===== config.mk =====
export PLATFORM = ihp-sg13g2
export DESIGN_NAME = spi_xfer_sequencer_flat
export DESIGN_NICKNAME = d
export VERILOG_FILES = /design/src/rtl/spi_xfer_sequencer_pkg.sv /design/src/rtl/spi_xfer_sequencer_if.sv /design/src/rtl/spi_xfer_sequencer_rd_wait.sv /design/src/rtl/spi_xfer_sequencer.sv /design/src/flat_wrapper.sv
export SDC_FILE = /design/constraint.sdc
export NUM_CORES = 1
export LEC_CHECK = 0
export BUFFER_PORTS_ARGS = -buffer_cell sg13g2_buf_4
export CELL_PAD_IN_SITES_DETAIL_PLACEMENT = 2
export CELL_PAD_IN_SITES_GLOBAL_PLACEMENT = 2
export CORE_ASPECT_RATIO = 0.7
export CORE_MARGIN = 20
export CORE_UTILIZATION = 39
export CTS_CLUSTER_SIZE = 4
export DETAILED_ROUTE_END_ITERATION = 10
export PLACE_DENSITY_LB_ADDON = 0.1
export SLEW_MARGIN = 20
export SYNTH_ARGS = -nofsm -noshare
export SYNTH_HDL_FRONTEND = slang
export SYNTH_HIERARCHICAL = 1
export SYNTH_SLANG_ARGS = --single-unit

===== constraint.sdc =====
create_clock -name clk -period 3.65 [get_ports clk]
set_clock_uncertainty 0.2 [all_clocks]
set_input_delay 0.73 -clock clk [delete_from_list [all_inputs] [get_ports clk]]
set_output_delay 0.73 -clock clk [all_outputs]
set_load 0.005 [all_outputs]

===== src/rtl/spi_xfer_sequencer_pkg.sv =====
// Shared constants for the SPI SFR sequencer: SFR address map, status/control bit
// positions and the sequencer state encoding.
package spi_xfer_sequencer_pkg;

  localparam logic [1:0] ADDR_CR1 = 2'b00;
  localparam logic [1:0] ADDR_CR2 = 2'b01;
  localparam logic [1:0] ADDR_BR  = 2'b10;
  localparam logic [1:0] ADDR_DR1 = 2'b11;

  localparam logic [2:0] ADDR_NONE = 3'b000;
  localparam logic [2:0] ADDR_SR   = 3'b011;
  localparam logic [2:0] ADDR_DR2  = 3'b101;

  localparam int SR_MDONE = 0;
  localparam int SR_SDONE = 1;
  localparam int SR_SSN   = 4;
  localparam int CR1_MSTR = 4;

  typedef enum logic [2:0] {
    ST_CFG_CR1,
    ST_CFG_BR,
    ST_IDLE,
    ST_LOAD,
    ST_POLL,
    ST_READ,
    ST_PUSH
  } state_e;

endpackage


===== src/rtl/spi_xfer_sequencer_if.sv =====
// Bundle of configuration, TX/RX stream and SFR bus signals around the sequencer.
// The master modport is the sequencer; the slave modport is its surroundings.
interface spi_xfer_sequencer_if;

  logic [7:0] cfg_cr1;
  logic [7:0] cfg_br;
  logic       cfg_load;
  logic       tx_valid;
  logic [7:0] tx_data;
  logic       tx_ready;
  logic       rx_valid;
  logic [7:0] rx_data;
  logic       rx_ready;
  logic [1:0] sfraddr_w;
  logic       sfrwe;
  logic [7:0] spidata_o;
  logic [2:0] sfraddr_r;
  logic [7:0] sfr_data_i;
  logic       busy;
  logic       timeout;

  modport master (
    input  cfg_cr1, cfg_br, cfg_load, tx_valid, tx_data, rx_ready, sfr_data_i,
    output tx_ready, rx_valid, rx_data, sfraddr_w, sfrwe, spidata_o, sfraddr_r, busy, timeout
  );

  modport slave (
    output cfg_cr1, cfg_br, cfg_load, tx_valid, tx_data, rx_ready, sfr_data_i,
    input  tx_ready, rx_valid, rx_data, sfraddr_w, sfrwe, spidata_o, sfraddr_r, busy, timeout
  );

endinterface


===== src/rtl/spi_xfer_sequencer_rd_wait.sv =====
// Read-latency down-counter: reloads when the SFR read address changes and reports
// when the registered read data reflects the new address.
module spi_xfer_sequencer_rd_wait #(
  parameter int RD_LAT = 2
) (
  input  logic clk,
  input  logic rst_n,
  input  logic load_i,
  output logic expired_o
);

  localparam int CW = $clog2(RD_LAT + 1);

  logic [CW-1:0] cnt_q, cnt_d;

  always_comb begin
    cnt_d = cnt_q;
    if (load_i) begin
      cnt_d = CW'(RD_LAT - 1);
    end else if (cnt_q != '0) begin
      cnt_d = cnt_q - CW'(1);
    end
  end

  always_ff @(posedge clk or negedge rst_n) begin
    if (!rst_n) begin
      cnt_q <= '0;
    end else begin
      cnt_q <= cnt_d;
    end
  end

  assign expired_o = (cnt_q == '0);

endmodule


===== src/rtl/spi_xfer_sequencer.sv =====
// Host-side sequencer: programs CR1/BR, then for each TX byte writes DR1, polls SR
// for the done flag, reads DR2 and hands the result out on the RX stream.
module spi_xfer_sequencer #(
  parameter int TO_CYC = 4096,
  parameter int RD_LAT = 2
) (
  input logic                   clk,
  input logic                   rst_n,
  spi_xfer_sequencer_if.master  bus_if
);

  import spi_xfer_sequencer_pkg::*;

  localparam int TW = (TO_CYC > 1) ? $clog2(TO_CYC) : 1;
  localparam logic [TW-1:0] TMO_LAST = TW'(TO_CYC - 1);

  state_e        state_q, state_d;
  logic          pend_q, pend_d;
  logic          seen_low_q, seen_low_d;
  logic [7:0]    tx_byte_q, tx_byte_d;
  logic [TW-1:0] tmo_q, tmo_d;
  logic          timeout_q, timeout_d;
  logic [7:0]    rx_data_q, rx_data_d;
  logic          sfrwe_q, sfrwe_d;
  logic [1:0]    waddr_q, waddr_d;
  logic [7:0]    wdata_q, wdata_d;
  logic [2:0]    raddr_q, raddr_d;
  logic          tx_ready_q, tx_ready_d;
  logic          rx_valid_q, rx_valid_d;
  logic          busy_q, busy_d;
  logic          rd_expired;

  spi_xfer_sequencer_rd_wait #(.RD_LAT(RD_LAT)) u_rd_wait (
    .clk       (clk),
    .rst_n     (rst_n),
    .load_i    (raddr_d != raddr_q),
    .expired_o (rd_expired)
  );

  always_comb begin
    state_d    = state_q;
    pend_d     = pend_q | bus_if.cfg_load;
    seen_low_d = seen_low_q;
    tx_byte_d  = tx_byte_q;
    tmo_d      = tmo_q;
    timeout_d  = bus_if.cfg_load ? 1'b0 : timeout_q;
    rx_data_d  = rx_data_q;
    sfrwe_d    = 1'b0;
    waddr_d    = ADDR_CR1;
    wdata_d    = 8'h00;

    case (state_q)
      ST_CFG_CR1: begin
        sfrwe_d = 1'b1;
        waddr_d = ADDR_CR1;
        wdata_d = bus_if.cfg_cr1 | (8'h01 << CR1_MSTR);
        state_d = ST_CFG_BR;
      end
      ST_CFG_BR: begin
        sfrwe_d = 1'b1;
        waddr_d = ADDR_BR;
        wdata_d = bus_if.cfg_br;
        state_d = ST_IDLE;
      end
      ST_IDLE: begin
        if (pend_q) begin
          pend_d  = 1'b0;
          state_d = ST_CFG_CR1;
        end else if (bus_if.tx_valid && tx_ready_q) begin
          tx_byte_d = bus_if.tx_data;
          state_d   = ST_LOAD;
        end
      end
      ST_LOAD: begin
        sfrwe_d    = 1'b1;
        waddr_d    = ADDR_DR1;
        wdata_d    = tx_byte_q;
        seen_low_d = 1'b0;
        tmo_d      = '0;
        state_d    = ST_POLL;
      end
      ST_POLL: begin
        // A set flag only counts once it has been seen low, so a done bit left over
        // from the previous byte cannot end this transfer early.
        if (rd_expired) begin
          if (!bus_if.sfr_data_i[SR_MDONE]) begin
            seen_low_d = 1'b1;
          end else if (seen_low_q) begin
            state_d = ST_READ;
          end
        end
        if (state_d == ST_POLL) begin
          if (tmo_q == TMO_LAST) begin
            timeout_d = 1'b1;
            rx_data_d = 8'hFF;
            state_d   = ST_PUSH;
          end else begin
            tmo_d = tmo_q + TW'(1);
          end
        end
      end
      ST_READ: begin
        if (rd_expired) begin
          rx_data_d = bus_if.sfr_data_i;
          state_d   = ST_PUSH;
        end
      end
      ST_PUSH: begin
        if (bus_if.rx_ready) begin
          state_d = ST_IDLE;
        end
      end
      default: state_d = ST_CFG_CR1;
    endcase

    if (state_d == ST_POLL) begin
      raddr_d = ADDR_SR;
    end else if (state_d == ST_READ) begin
      raddr_d = ADDR_DR2;
    end else begin
      raddr_d = ADDR_NONE;
    end

    tx_ready_d = (state_d == ST_IDLE) && !pend_d;
    rx_valid_d = (state_d == ST_PUSH);
    busy_d     = (state_d != ST_IDLE);
  end

  always_ff @(posedge clk or negedge rst_n) begin
    if (!rst_n) begin
      state_q    <= ST_CFG_CR1;
      pend_q     <= 1'b0;
      seen_low_q <= 1'b0;
      tx_byte_q  <= 8'h00;
      tmo_q      <= '0;
      timeout_q  <= 1'b0;
      rx_data_q  <= 8'h00;
      sfrwe_q    <= 1'b0;
      waddr_q    <= ADDR_CR1;
      wdata_q    <= 8'h00;
      raddr_q    <= ADDR_NONE;
      tx_ready_q <= 1'b0;
      rx_valid_q <= 1'b0;
      busy_q     <= 1'b0;
    end else begin
      state_q    <= state_d;
      pend_q     <= pend_d;
      seen_low_q <= seen_low_d;
      tx_byte_q  <= tx_byte_d;
      tmo_q      <= tmo_d;
      timeout_q  <= timeout_d;
      rx_data_q  <= rx_data_d;
      sfrwe_q    <= sfrwe_d;
      waddr_q    <= waddr_d;
      wdata_q    <= wdata_d;
      raddr_q    <= raddr_d;
      tx_ready_q <= tx_ready_d;
      rx_valid_q <= rx_valid_d;
      busy_q     <= busy_d;
    end
  end

  assign bus_if.tx_ready  = tx_ready_q;
  assign bus_if.rx_valid  = rx_valid_q;
  assign bus_if.rx_data   = rx_data_q;
  assign bus_if.sfraddr_w = waddr_q;
  assign bus_if.sfrwe     = sfrwe_q;
  assign bus_if.spidata_o = wdata_q;
  assign bus_if.sfraddr_r = raddr_q;
  assign bus_if.busy      = busy_q;
  assign bus_if.timeout   = timeout_q;

endmodule


===== src/flat_wrapper.sv =====
// flat-port wrapper written by rule: the top's interface ports become plain ports
module spi_xfer_sequencer_flat import spi_xfer_sequencer_pkg::*;
#(
  parameter int TO_CYC = 4096,
  parameter int RD_LAT = 2
)
  (clk, rst_n, bus_if_cfg_cr1, bus_if_cfg_br, bus_if_cfg_load, bus_if_tx_valid, bus_if_tx_data, bus_if_rx_ready, bus_if_sfr_data_i, bus_if_tx_ready, bus_if_rx_valid, bus_if_rx_data, bus_if_sfraddr_w, bus_if_sfrwe, bus_if_spidata_o, bus_if_sfraddr_r, bus_if_busy, bus_if_timeout);
  spi_xfer_sequencer_if bus_if_i ();
  input logic clk;
  input logic rst_n;
  input wire logic [$bits(bus_if_i.cfg_cr1)-1:0] bus_if_cfg_cr1;
  input wire logic [$bits(bus_if_i.cfg_br)-1:0] bus_if_cfg_br;
  input wire logic [$bits(bus_if_i.cfg_load)-1:0] bus_if_cfg_load;
  input wire logic [$bits(bus_if_i.tx_valid)-1:0] bus_if_tx_valid;
  input wire logic [$bits(bus_if_i.tx_data)-1:0] bus_if_tx_data;
  input wire logic [$bits(bus_if_i.rx_ready)-1:0] bus_if_rx_ready;
  input wire logic [$bits(bus_if_i.sfr_data_i)-1:0] bus_if_sfr_data_i;
  output wire logic [$bits(bus_if_i.tx_ready)-1:0] bus_if_tx_ready;
  output wire logic [$bits(bus_if_i.rx_valid)-1:0] bus_if_rx_valid;
  output wire logic [$bits(bus_if_i.rx_data)-1:0] bus_if_rx_data;
  output wire logic [$bits(bus_if_i.sfraddr_w)-1:0] bus_if_sfraddr_w;
  output wire logic [$bits(bus_if_i.sfrwe)-1:0] bus_if_sfrwe;
  output wire logic [$bits(bus_if_i.spidata_o)-1:0] bus_if_spidata_o;
  output wire logic [$bits(bus_if_i.sfraddr_r)-1:0] bus_if_sfraddr_r;
  output wire logic [$bits(bus_if_i.busy)-1:0] bus_if_busy;
  output wire logic [$bits(bus_if_i.timeout)-1:0] bus_if_timeout;
  assign bus_if_i.cfg_cr1 = bus_if_cfg_cr1;
  assign bus_if_i.cfg_br = bus_if_cfg_br;
  assign bus_if_i.cfg_load = bus_if_cfg_load;
  assign bus_if_i.tx_valid = bus_if_tx_valid;
  assign bus_if_i.tx_data = bus_if_tx_data;
  assign bus_if_i.rx_ready = bus_if_rx_ready;
  assign bus_if_i.sfr_data_i = bus_if_sfr_data_i;
  assign bus_if_tx_ready = bus_if_i.tx_ready;
  assign bus_if_rx_valid = bus_if_i.rx_valid;
  assign bus_if_rx_data = bus_if_i.rx_data;
  assign bus_if_sfraddr_w = bus_if_i.sfraddr_w;
  assign bus_if_sfrwe = bus_if_i.sfrwe;
  assign bus_if_spidata_o = bus_if_i.spidata_o;
  assign bus_if_sfraddr_r = bus_if_i.sfraddr_r;
  assign bus_if_busy = bus_if_i.busy;
  assign bus_if_timeout = bus_if_i.timeout;
  spi_xfer_sequencer #(.TO_CYC(TO_CYC), .RD_LAT(RD_LAT)) u_core (.clk(clk), .rst_n(rst_n), .bus_if(bus_if_i));
endmodule

==> summary.txt, run 1 <==
DP Wirelength - 7560 um
Net Count, Synth - 279
critical path launch point type - flip-flop
grt ovf - 0
CTS max path bufs - 2
Avg Cell Area, Syn - 18.8 um^2
GR Layer Usage Metal4 - 0%
peak supply drop - 0.00236 V
largest net degree at the start of global routing - 9
Total GRT Usage - 5.98%
drt drc - 0
Avg WL per Cell - 29.0 um
CP Max Fanout - 8
num tapcells - 0
Pleak - 0.374 uW
latest clock arrival within the worst-skew pair - 0.24 ns
# hold bufs at CTS - 0
cts bufs inserted - 9
Root Buffer - buf_4
Final setup viols - 0
initial antenna violation count - 0
CP endpoint kind - flip-flop
DIE WIDTH - 169 um
max-fanout violation count - 0
Die Ht - 130 um
Metal2 Use GR - 14.5%
GPL Wtd Cong - 0.500
final-report max-slew violation count - 0
P per Cell Area - 338 mW/mm^2
fillers - 696
Synth area leaders - dfrbpq_1, mux2_1, a22oi_1, and2_1, nor2_1
core region area - 0.0112 mm^2
top cell type by total area after synthesis - dfrbpq_1
Worst-Margin Slew - 0.412 ns
Distinct cells, synth - 28
H-tree levels - 3
Mapped Area - 0.00456 mm^2
final net count - 359
Hold Crit Class - reg2reg
Fin Setup TNS - 0 ns
max frequency - 0.457 GHz
Final Hold Fails - 0
number of global-route vias before repair - 2,156
share of cells above drive strength 1 - 22.6%
number of DRC markers in iteration 0 - 58
area grow syn2layout - 22.9%
ys flop type - dfrbpq_1
Site Rows - 23
post-route ant nets - 0
max_slew headroom - 83.6%
RSZ-0062 raised after global routing - no
post-cts gate resize count - 0
area fraction of the dominant cell type after synthesis - 57.0%
Clock Sinks - 53
diodes inserted - 0
final WL - 9380 um
Pre-antenna DRT Iters - 4
setup bufs post-CTS - 0
Worst Path Required - 3.58 ns
via count - 1,853
critical path type - reg2reg
share of the yosys chip area belonging to registers - 57.0%
Synth Register Bits - 53
Reg clk slew, reported paths - 0.05 ns
Final Critical Period - 2.19 ns
cell count after synthesis - 242
dpl ws - 1.29 ns
die area - 0.0221 mm^2
setup ws final - 1.46 ns
vias per cell - 5.74
YS warnings - 5
GR Util Metal3 - 9.91%
PortBufs - 61
Boundary Pins - 63
first-pass GRT wire length - 14,700 um
status - completed
period utilization - 60.0%
Starting Density - 40.8%
CTS tree - built
number of max-cap violations - 0
gr busiest metal - Metal2
crit path DAT - 2.11 ns
[report_power, final]
part	internal [uW]	total, uW	switching [uW]
clock network	93.4	217	124
logic	291	563	271
registers	1040	1110	74.6
total	1420	1890	470
[layout make-up]
class / count / area (um^2) / share of cell area, %
clock buffers: 9 / 131 / 2.33
flip-flops and latches: 53 / 2600 / 46.4
clock inverters: 3 / 16.3 / 0.292
repair buffers: 84 / 1050 / 18.8
inverters: 28 / 158 / 2.82
multi-input cells: 146 / 1650 / 29.4
[layer usage]
metal   wire [um]  vias to the layer above
Metal2       5040                      829
Metal3       4330                        2
Metal5          0                        -
Metal1          -                     1022
Metal4         11                        0
[layout by cell type, fill, tap and decap left out]
cell type	Yosys	routed
o21ai_1	6	6
and2_1	17	17
nand3_1	8	8
nand2b_1	7	7
a221oi_1	2	2
inv_1	27	30
and4_1	3	3
nand2_1	3	3
nor4_1	1	1
dfrbpq_1	53	53
nor3_1	3	3
inv_4	1	1
and3_1	4	4
a22oi_1	16	16
a21o_1	5	5
mux2_1	26	26
a21oi_1	7	7
nor4_2	1	1
nor2_1	21	21
nand3b_1	3	3
nor2b_1	7	7
nor3_2	1	1
or2_1	1	1
buf_4	1	70
nand4_1	4	4
buf_1	7	23
[Yosys cell counts, drive strengths merged (4+ instances only)]
master  count
dfrbpq     53
inv        28
mux2       26
nor2       21
and2       17
a22oi      16
buf        15
nand3       8
a21oi       7
nand2b      7
nor2b       7
o21ai       6
a21o        5
and3        4
nand4       4
nor3        4
[cell families (layout without fill, tap and decap cells)]
group / Yosys count / count (layout) / synth area share, %
buffers and inverters: 43 / 124 / 6.93
muxes: 26 / 26 / 10.4
DFF: 53 / 53 / 57.0
and+or+nand+nor: 84 / 84 / 17.3
AOI/OAI and AO/OA: 36 / 36 / 8.43
[per-stage QoR]
stage	hold WS (ns)	util (%)	cell area, um^2	instances	total power [uW]
after global routing	0.105	50.1	5600	323	2000
after global placement	0.0758	48.8	5450	311	1680
after detailed placement	0.0786	48.8	5450	311	1700
after floorplan	0.0709	-	4560	242	1440
final	0.0939	50.1	5600	323	1890
after CTS	0.0928	50.1	5600	323	1910
[flip-flops by register name, indices dropped and copies added (netlist names)]
| signal | count |
|---|---|
| u_core/bus_if.busy | 1 |
| u_core/bus_if.rx_data | 8 |
| u_core/bus_if.rx_valid | 1 |
| u_core/bus_if.sfraddr_r | 3 |
| u_core/bus_if.sfraddr_w | 2 |
| u_core/bus_if.sfrwe | 1 |
| u_core/bus_if.spidata_o | 8 |
| u_core/bus_if.timeout | 1 |
| u_core/bus_if.tx_ready | 1 |
| u_core/pend_q | 1 |
| u_core/seen_low_q | 1 |
| u_core/state_q | 3 |
| u_core/tmo_q | 12 |
| u_core/tx_byte_q | 8 |
| u_core/u_rd_wait/cnt_q | 2 |
[critical path: stages, from the launching register on]
cell and delay, ns:
dfrbpq_1 0.28, buf_1 0.21, buf_1 0.16, nand2b_1 0.15, nor4_2 0.20, a221oi_1 0.26
buf_1 0.21, and4_1 0.12, nor3_1 0.17, a21o_1 0.11
[final timing paths]
| path | startpoint | to | slack, ns | cells past startpoint |
|---|---|---|---|---|
| max in group asynchronous | rst_n | u_core/tx_byte_q[4] | 2.00 | 4 |
| min reg2reg | u_core/bus_if.rx_data[6] | u_core/bus_if.rx_data[6] | 0.09 | 2 |
| min | u_core/bus_if.rx_data[6] | u_core/bus_if.rx_data[6] | 0.09 | 2 |
| max | u_core/state_q[2] | u_core/u_rd_wait/cnt_q[0] | 1.46 | 9 |
| max reg2reg | u_core/state_q[2] | u_core/u_rd_wait/cnt_q[0] | 1.46 | 9 |
| min in group asynchronous | rst_n | u_core/bus_if.sfraddr_w[0] | 0.50 | 1 |
Note: power is estimated with default switching activity, not from simulation.
==> run 2, diff against run 1 <==
Settings changed: ABC_AREA set to 1, CORE_UTILIZATION 39 to 32.
Clock period 3.65 ns to 1.9 ns, I/O delays scaled along.
==> run 2 against run 1 <==
Compared with the run above: sequential cell count stayed put; global-route usage is 0.49 points lower; final area is 0.45% lower; wire length is 4.3% higher; clock-buffer cell count stayed put; area after synthesis is 2.6% lower; utilization is 8.0 points lower; power is 110% higher; combinational power is 88% higher; maximum frequency is 30% higher; worst setup slack worse by 1.2 ns; final cell count is 6.8% higher; largest cell class unchanged.
==> summary.txt, run 2 <==
critical path launch point type - flip-flop
YS warnings - 5
Root Buffer - buf_8
Pleak - 0.505 uW
CP endpoint kind - flip-flop
DP Wirelength - 7800 um
crit-path cells - nand2_2, nor2_2, nand2_1, nand3_1, nor3_2, nand2_2, inv_2, buf_1, a21oi_1, nor2_1
Final setup viols - 0
ys flop type - dfrbpq_1
Net Count, Synth - 297
via count - 1,915
Synth area leaders - dfrbpq_1, nand2_1, nor2_1, nand3_1, o21ai_1
Final Hold Fails - 0
crit path buf inv count - 2
CP top delay family - simple AND/OR/NAND/NOR gates
initial antenna violation count - 0
diodes inserted - 0
Worst Path Required - 1.76 ns
setup ws final - 0.216 ns
fillers - 877
hold path cells - 2
CP max stage delay - 0.26 ns
Reg with most FFs - u_core/tmo_q
Avg Cell Area, Syn - 17.1 um^2
HP Start - u_core/bus_if.rx_data[7]
crit path from - u_core/state_q[2]
most frequent cell after synthesis - dfrbpq_1
Mapped Area - 0.00444 mm^2
final net count - 381
Clk network pwr share - 16.0%
fin area - 0.00557 mm^2
Total GRT Usage - 5.49%
P per Cell Area - 709 mW/mm^2
H-tree levels - 3
commonest non-fill, non-tap cell in the layout - buf_4
latest clock arrival within the worst-skew pair - 0.18 ns
max reg flops - 12
CTS tree - built
Boundary Pins - 63
top cells by count, synth - dfrbpq_1, nand2_1, nor2_1, inv_1, nand3_1
number of max-cap violations - 0
status - completed
post-route ant nets - 0
Pre-antenna DRT Iters - 4
Distinct cells, synth - 23
CP Max Fanout - 8
Worst Hold Endpoint - u_core/bus_if.rx_data[7]
share of cells above drive strength 1 - 27.8%
Reg2Reg Setup Slack - 0.22 ns
dpl ws - 0.133 ns
# hold bufs at CTS - 0
critical path's most frequent cell - nand2_2
core region area - 0.0132 mm^2
vias per cell - 5.55
Synth Register Bits - 53
max-fanout violation count - 0
Final Critical Period - 1.68 ns
WHS - 0.0928 ns
Starting Density - 33.5%
CP max-delay cell - dfrbpq_1
top cell type by total area after synthesis - dfrbpq_1
peak supply drop - 0.0164 V
placed cell area - 0.00534 mm^2
max_slew headroom - 89.3%
FF-to-FF path depth - 10
GPL Wtd Cong - 0.516
DIE WIDTH - 181 um
final WL - 9790 um
Avg WL per Cell - 28.4 um
period utilization - 88.6%
Hold Crit Class - reg2reg
grt ovf - 0
part of the power in registers - 57.0%
Worst-Margin Slew - 0.269 ns
cell count after synthesis - 260
Site Rows - 25
critical path type - reg2reg
share of the yosys chip area belonging to registers - 58.5%
Sw Ratio - 25.2%
commonest cells after routing, fill and taps aside - buf_4, dfrbpq_1, nand2_1, nor2_1, inv_1
area grow syn2layout - 25.5%
final-report max-slew violation count - 0
number of global-route vias before repair - 2,215
cts bufs inserted - 9
Reg clk slew, reported paths - 0.03 ns
Die Ht - 139 um
Clock Sinks - 53
max frequency - 0.594 GHz
Fin Setup TNS - 0 ns
die area - 0.0250 mm^2
crit path DAT - 1.54 ns
number of DRC markers in iteration 0 - 50
first-pass GRT wire length - 15,200 um
drt drc - 0
largest net degree at the start of global routing - 9
Logic pwr share - 26.9%
CTS max path bufs - 2
setup bufs post-CTS - 0
power after layout - 3950 uW
num tapcells - 0
RSZ-0062 raised after global routing - no
sw power - 997 uW
PortBufs - 61
Internal - 2950 uW
RR Startpoint - u_core/state_q[2]
reg-to-reg endpoint - u_core/tmo_q[11]
area fraction of the dominant cell type after synthesis - 58.5%
-- run 2: tightest hold or removal path: cells and delay by family (launching register included) --
family / cells / cell delay [ns]
flip-flops: 1 / 0.18
AND/OR/NAND/NOR: 1 / 0.04
AO/OA/AOI/OAI: 1 / 0.04
-- run 2: cell families after synthesis --
logic type / count (synthesis) / share of synthesized area [%]
and+or+nand+nor: 136 / 26.0
AOI/OAI and AO/OA: 27 / 5.64
buffers and inverters: 35 / 6.29
xor gates and xnor gates: 1 / 0.327
muxes: 8 / 3.27
DFF: 53 / 58.5
-- run 2: through the flow --
stage,utilization (%),instances
2_1_floorplan,-,260
3_3_place_gp,40.3,333
3_5_place_dp,40.3,333
4_1_cts,42.1,345
5_1_grt,42.1,345
6_report,42.1,345
-- run 2: area by class of cell --
cell class	count	area [um^2]	share of cell area [%]
multi-input cells	172	1570	28.1
repair buffers	79	1020	18.3
inverters	29	163	2.93
clock inverters	3	16.3	0.293
clock buffers	9	212	3.81
flip-flops and latches	53	2600	46.6
-- run 2: metal layers --
layer | track usage (%) | part of all wire, % | vias to the layer above | routed length [um]
Metal1 | - | - | 1038 | -
Metal2 | 12.4 | 50 | 869 | 4940
Metal3 | 9.81 | 49 | 8 | 4820
Metal4 | 0 | 0.34 | 0 | 33
Metal5 | 0 | 0 | - | 0
-- run 2: power by group through the flow --
stage	clock network [uW]	registers, uW	logic, uW
finish	634	2250	1060
global placement	0	2260	1060
detailed placement	0	2270	1090
global route	689	2290	1210
floorplan	0	2230	636
CTS	653	2260	1100
-- run 2: timing repair --
item,CTS,global route
endpoints found under the setup margin,0,6
endpoints found under the hold margin,0,0
gates resized for setup,0,1
-- run 2: how the worst max path moves through the flow --
stage | end | slack [ns] | depth (start not counted)
CTS | u_core/tmo_q[11] | 0.16 | 12
global route | u_core/tmo_q[11] | 0.08 | 10
finish | u_core/tmo_q[11] | 0.22 | 10
global placement | u_core/tmo_q[9] | 0.17 | 11
floorplan | u_core/u_rd_wait/cnt_q[0] | 0.44 | 13
detailed placement | u_core/tmo_q[9] | 0.13 | 11
==> run 3, diff against run 2 <==
Settings changed: REMOVE_ABC_BUFFERS set to 1.
==> run 3 against run 2 <==
Compared with the run above: worst setup slack got worse by 0.017 ns; die area unchanged; register-to-register slack got worse by 0.02 ns; power increased by 0.72%; combinational power increased by 4%; final cell count increased by 0.58%; non-clock buffer count increased by 2; critical path depth increased by 4; final area increased by 0.75%; wire length decreased by 0.25%; first-iteration DRC count increased by 26%; sequential power about the same.
==> summary.txt, run 3 (synthesis gave the netlist of run 2 again) <==
max reg flops - 12
latest clock arrival within the worst-skew pair - 0.18 ns
cts bufs inserted - 9
share of cells above drive strength 1 - 28.8%
Die Ht - 139 um
max frequency - 0.588 GHz
Worst-Margin Slew - 0.338 ns
num tapcells - 0
core region area - 0.0132 mm^2
RSZ-0062 raised after global routing - no
Starting Density - 33.5%
CP top delay family - simple AND/OR/NAND/NOR gates
Final Hold Fails - 0
DIE WIDTH - 181 um
Boundary Pins - 63
reg-to-reg endpoint - u_core/u_rd_wait/cnt_q[0]
CP Max Fanout - 6
vias per cell - 5.59
# hold bufs at CTS - 0
Finished Core Util - 42.4%
via count - 1,940
die area - 0.0250 mm^2
Site Rows - 25
Pre-antenna DRT Iters - 4
number of global-route vias before repair - 2,254
routed length on Metal3 - 4880 um
Pleak - 0.502 uW
Reg2Reg Setup Slack - 0.20 ns
period utilization - 89.5%
final net count - 383
Root Buffer - buf_8
diodes inserted - 0
number of max-cap violations - 0
RR Startpoint - u_core/state_q[0]
PortBufs - 61
number of DRC markers in iteration 0 - 63
critical path depth - 14
crit-path cells - inv_2, nor2_2, nand2_2, nand2_1, nor2_1, nor3_2, nand2_2, buf_8, nand2_1, nand2_1, nand2_1, nand2_1, inv_1, nand2_2
Reg with most FFs - u_core/tmo_q
critical path type - reg2reg
final-report max-slew violation count - 0
Reg clk slew, reported paths - 0.03 ns
drt drc - 0
crit path DAT - 1.56 ns
Final Critical Period - 1.70 ns
crit path to - u_core/u_rd_wait/cnt_q[0]
largest net degree at the start of global routing - 9
max-fanout violation count - 0
grt ovf - 0
CTS max path bufs - 2
max_slew headroom - 86.5%
initial antenna violation count - 0
CP endpoint kind - flip-flop
power after layout - 3980 uW
Final setup viols - 0
CTS tree - built
critical path launch point type - flip-flop
Hold Crit Class - reg2reg
Total GRT Usage - 5.49%
critical path's most frequent cell - nand2_1
final WL - 9760 um
CP max-delay cell - dfrbpq_1
crit path buf inv count - 3
Worst Path Required - 1.76 ns
GPL Wtd Cong - 0.518
CP max stage delay - 0.25 ns
DP Wirelength - 7950 um
peak supply drop - 0.00590 V
Clock Sinks - 53
crit path from - u_core/state_q[0]
commonest cells after routing, fill and taps aside - buf_4, dfrbpq_1, nand2_1, nor2_1, inv_1
DRT Metal2 WL - 4880 um
Avg WL per Cell - 28.1 um
first-pass GRT wire length - 15,100 um
WHS - 0.0874 ns
commonest non-fill, non-tap cell in the layout - buf_4
Fin Setup TNS - 0 ns
Metal4 wire len - 9 um
H-tree levels - 3
P per Cell Area - 709 mW/mm^2
status - completed
post-route ant nets - 0
FF-to-FF path depth - 14
area grow syn2layout - 26.5%
## run 3: worst reg2reg max path, stage by stage, from the launching register on
cell and delay (ns):
dfrbpq_1 0.25, inv_2 0.10, nor2_2 0.10, nand2_2 0.11, nand2_1 0.06, nor2_1 0.07
nor3_2 0.13, nand2_2 0.11, buf_8 0.10, nand2_1 0.04, nand2_1 0.07, nand2_1 0.05
nand2_1 0.09, inv_1 0.06, nand2_2 0.05
## run 3: repair_timing
action	CTS	global route
resized for setup	0	1
setup buffers	0	1
setup endpoints to repair	0	1
## run 3: how the worst min path moves through the flow
| stage | start | to | slack [ns] | depth (start not counted) |
|---|---|---|---|---|
| floorplan | u_core/tmo_q[5] | u_core/tmo_q[5] | 0.06 | 2 |
| global placement | u_core/tmo_q[11] | u_core/tmo_q[11] | 0.07 | 2 |
| detailed placement | u_core/tmo_q[11] | u_core/tmo_q[11] | 0.08 | 2 |
| CTS | u_core/tmo_q[5] | u_core/tmo_q[5] | 0.09 | 2 |
| global route | u_core/bus_if.rx_data[3] | u_core/bus_if.rx_data[3] | 0.11 | 2 |
| finish | u_core/tmo_q[5] | u_core/tmo_q[5] | 0.09 | 2 |
## run 3: per-layer routing
layer	global-route usage, %	part of all wire (%)
Metal2	12.3	50
Metal3	9.87	50
Metal4	0	0.092
Metal5	0	0
## run 3: report_power, final
part / total, uW / switching (uW) / internal (uW)
Clock: 627 / 273 / 353
Sequential: 2260 / 159 / 2100
Combinational: 1100 / 561 / 536
Total: 3980 / 994 / 2990
## run 3: final cells by class
type	instances	area [um^2]
fillers	875	7630
flip-flops and latches	53	2600
multi-input cells	172	1570
repair buffers	81	1060
clock buffers	9	212
inverters	29	163
clock inverters	3	16.3
## run 3: through the flow
step           std cells  area, um^2  setup WS [ns]
6_report             347        5620          0.199
3_5_place_dp         334        5360         0.0694
3_3_place_gp         334        5360          0.169
4_1_cts              346        5590          0.116
2_1_floorplan        254        4320          0.356
5_1_grt              347        5620         0.0460
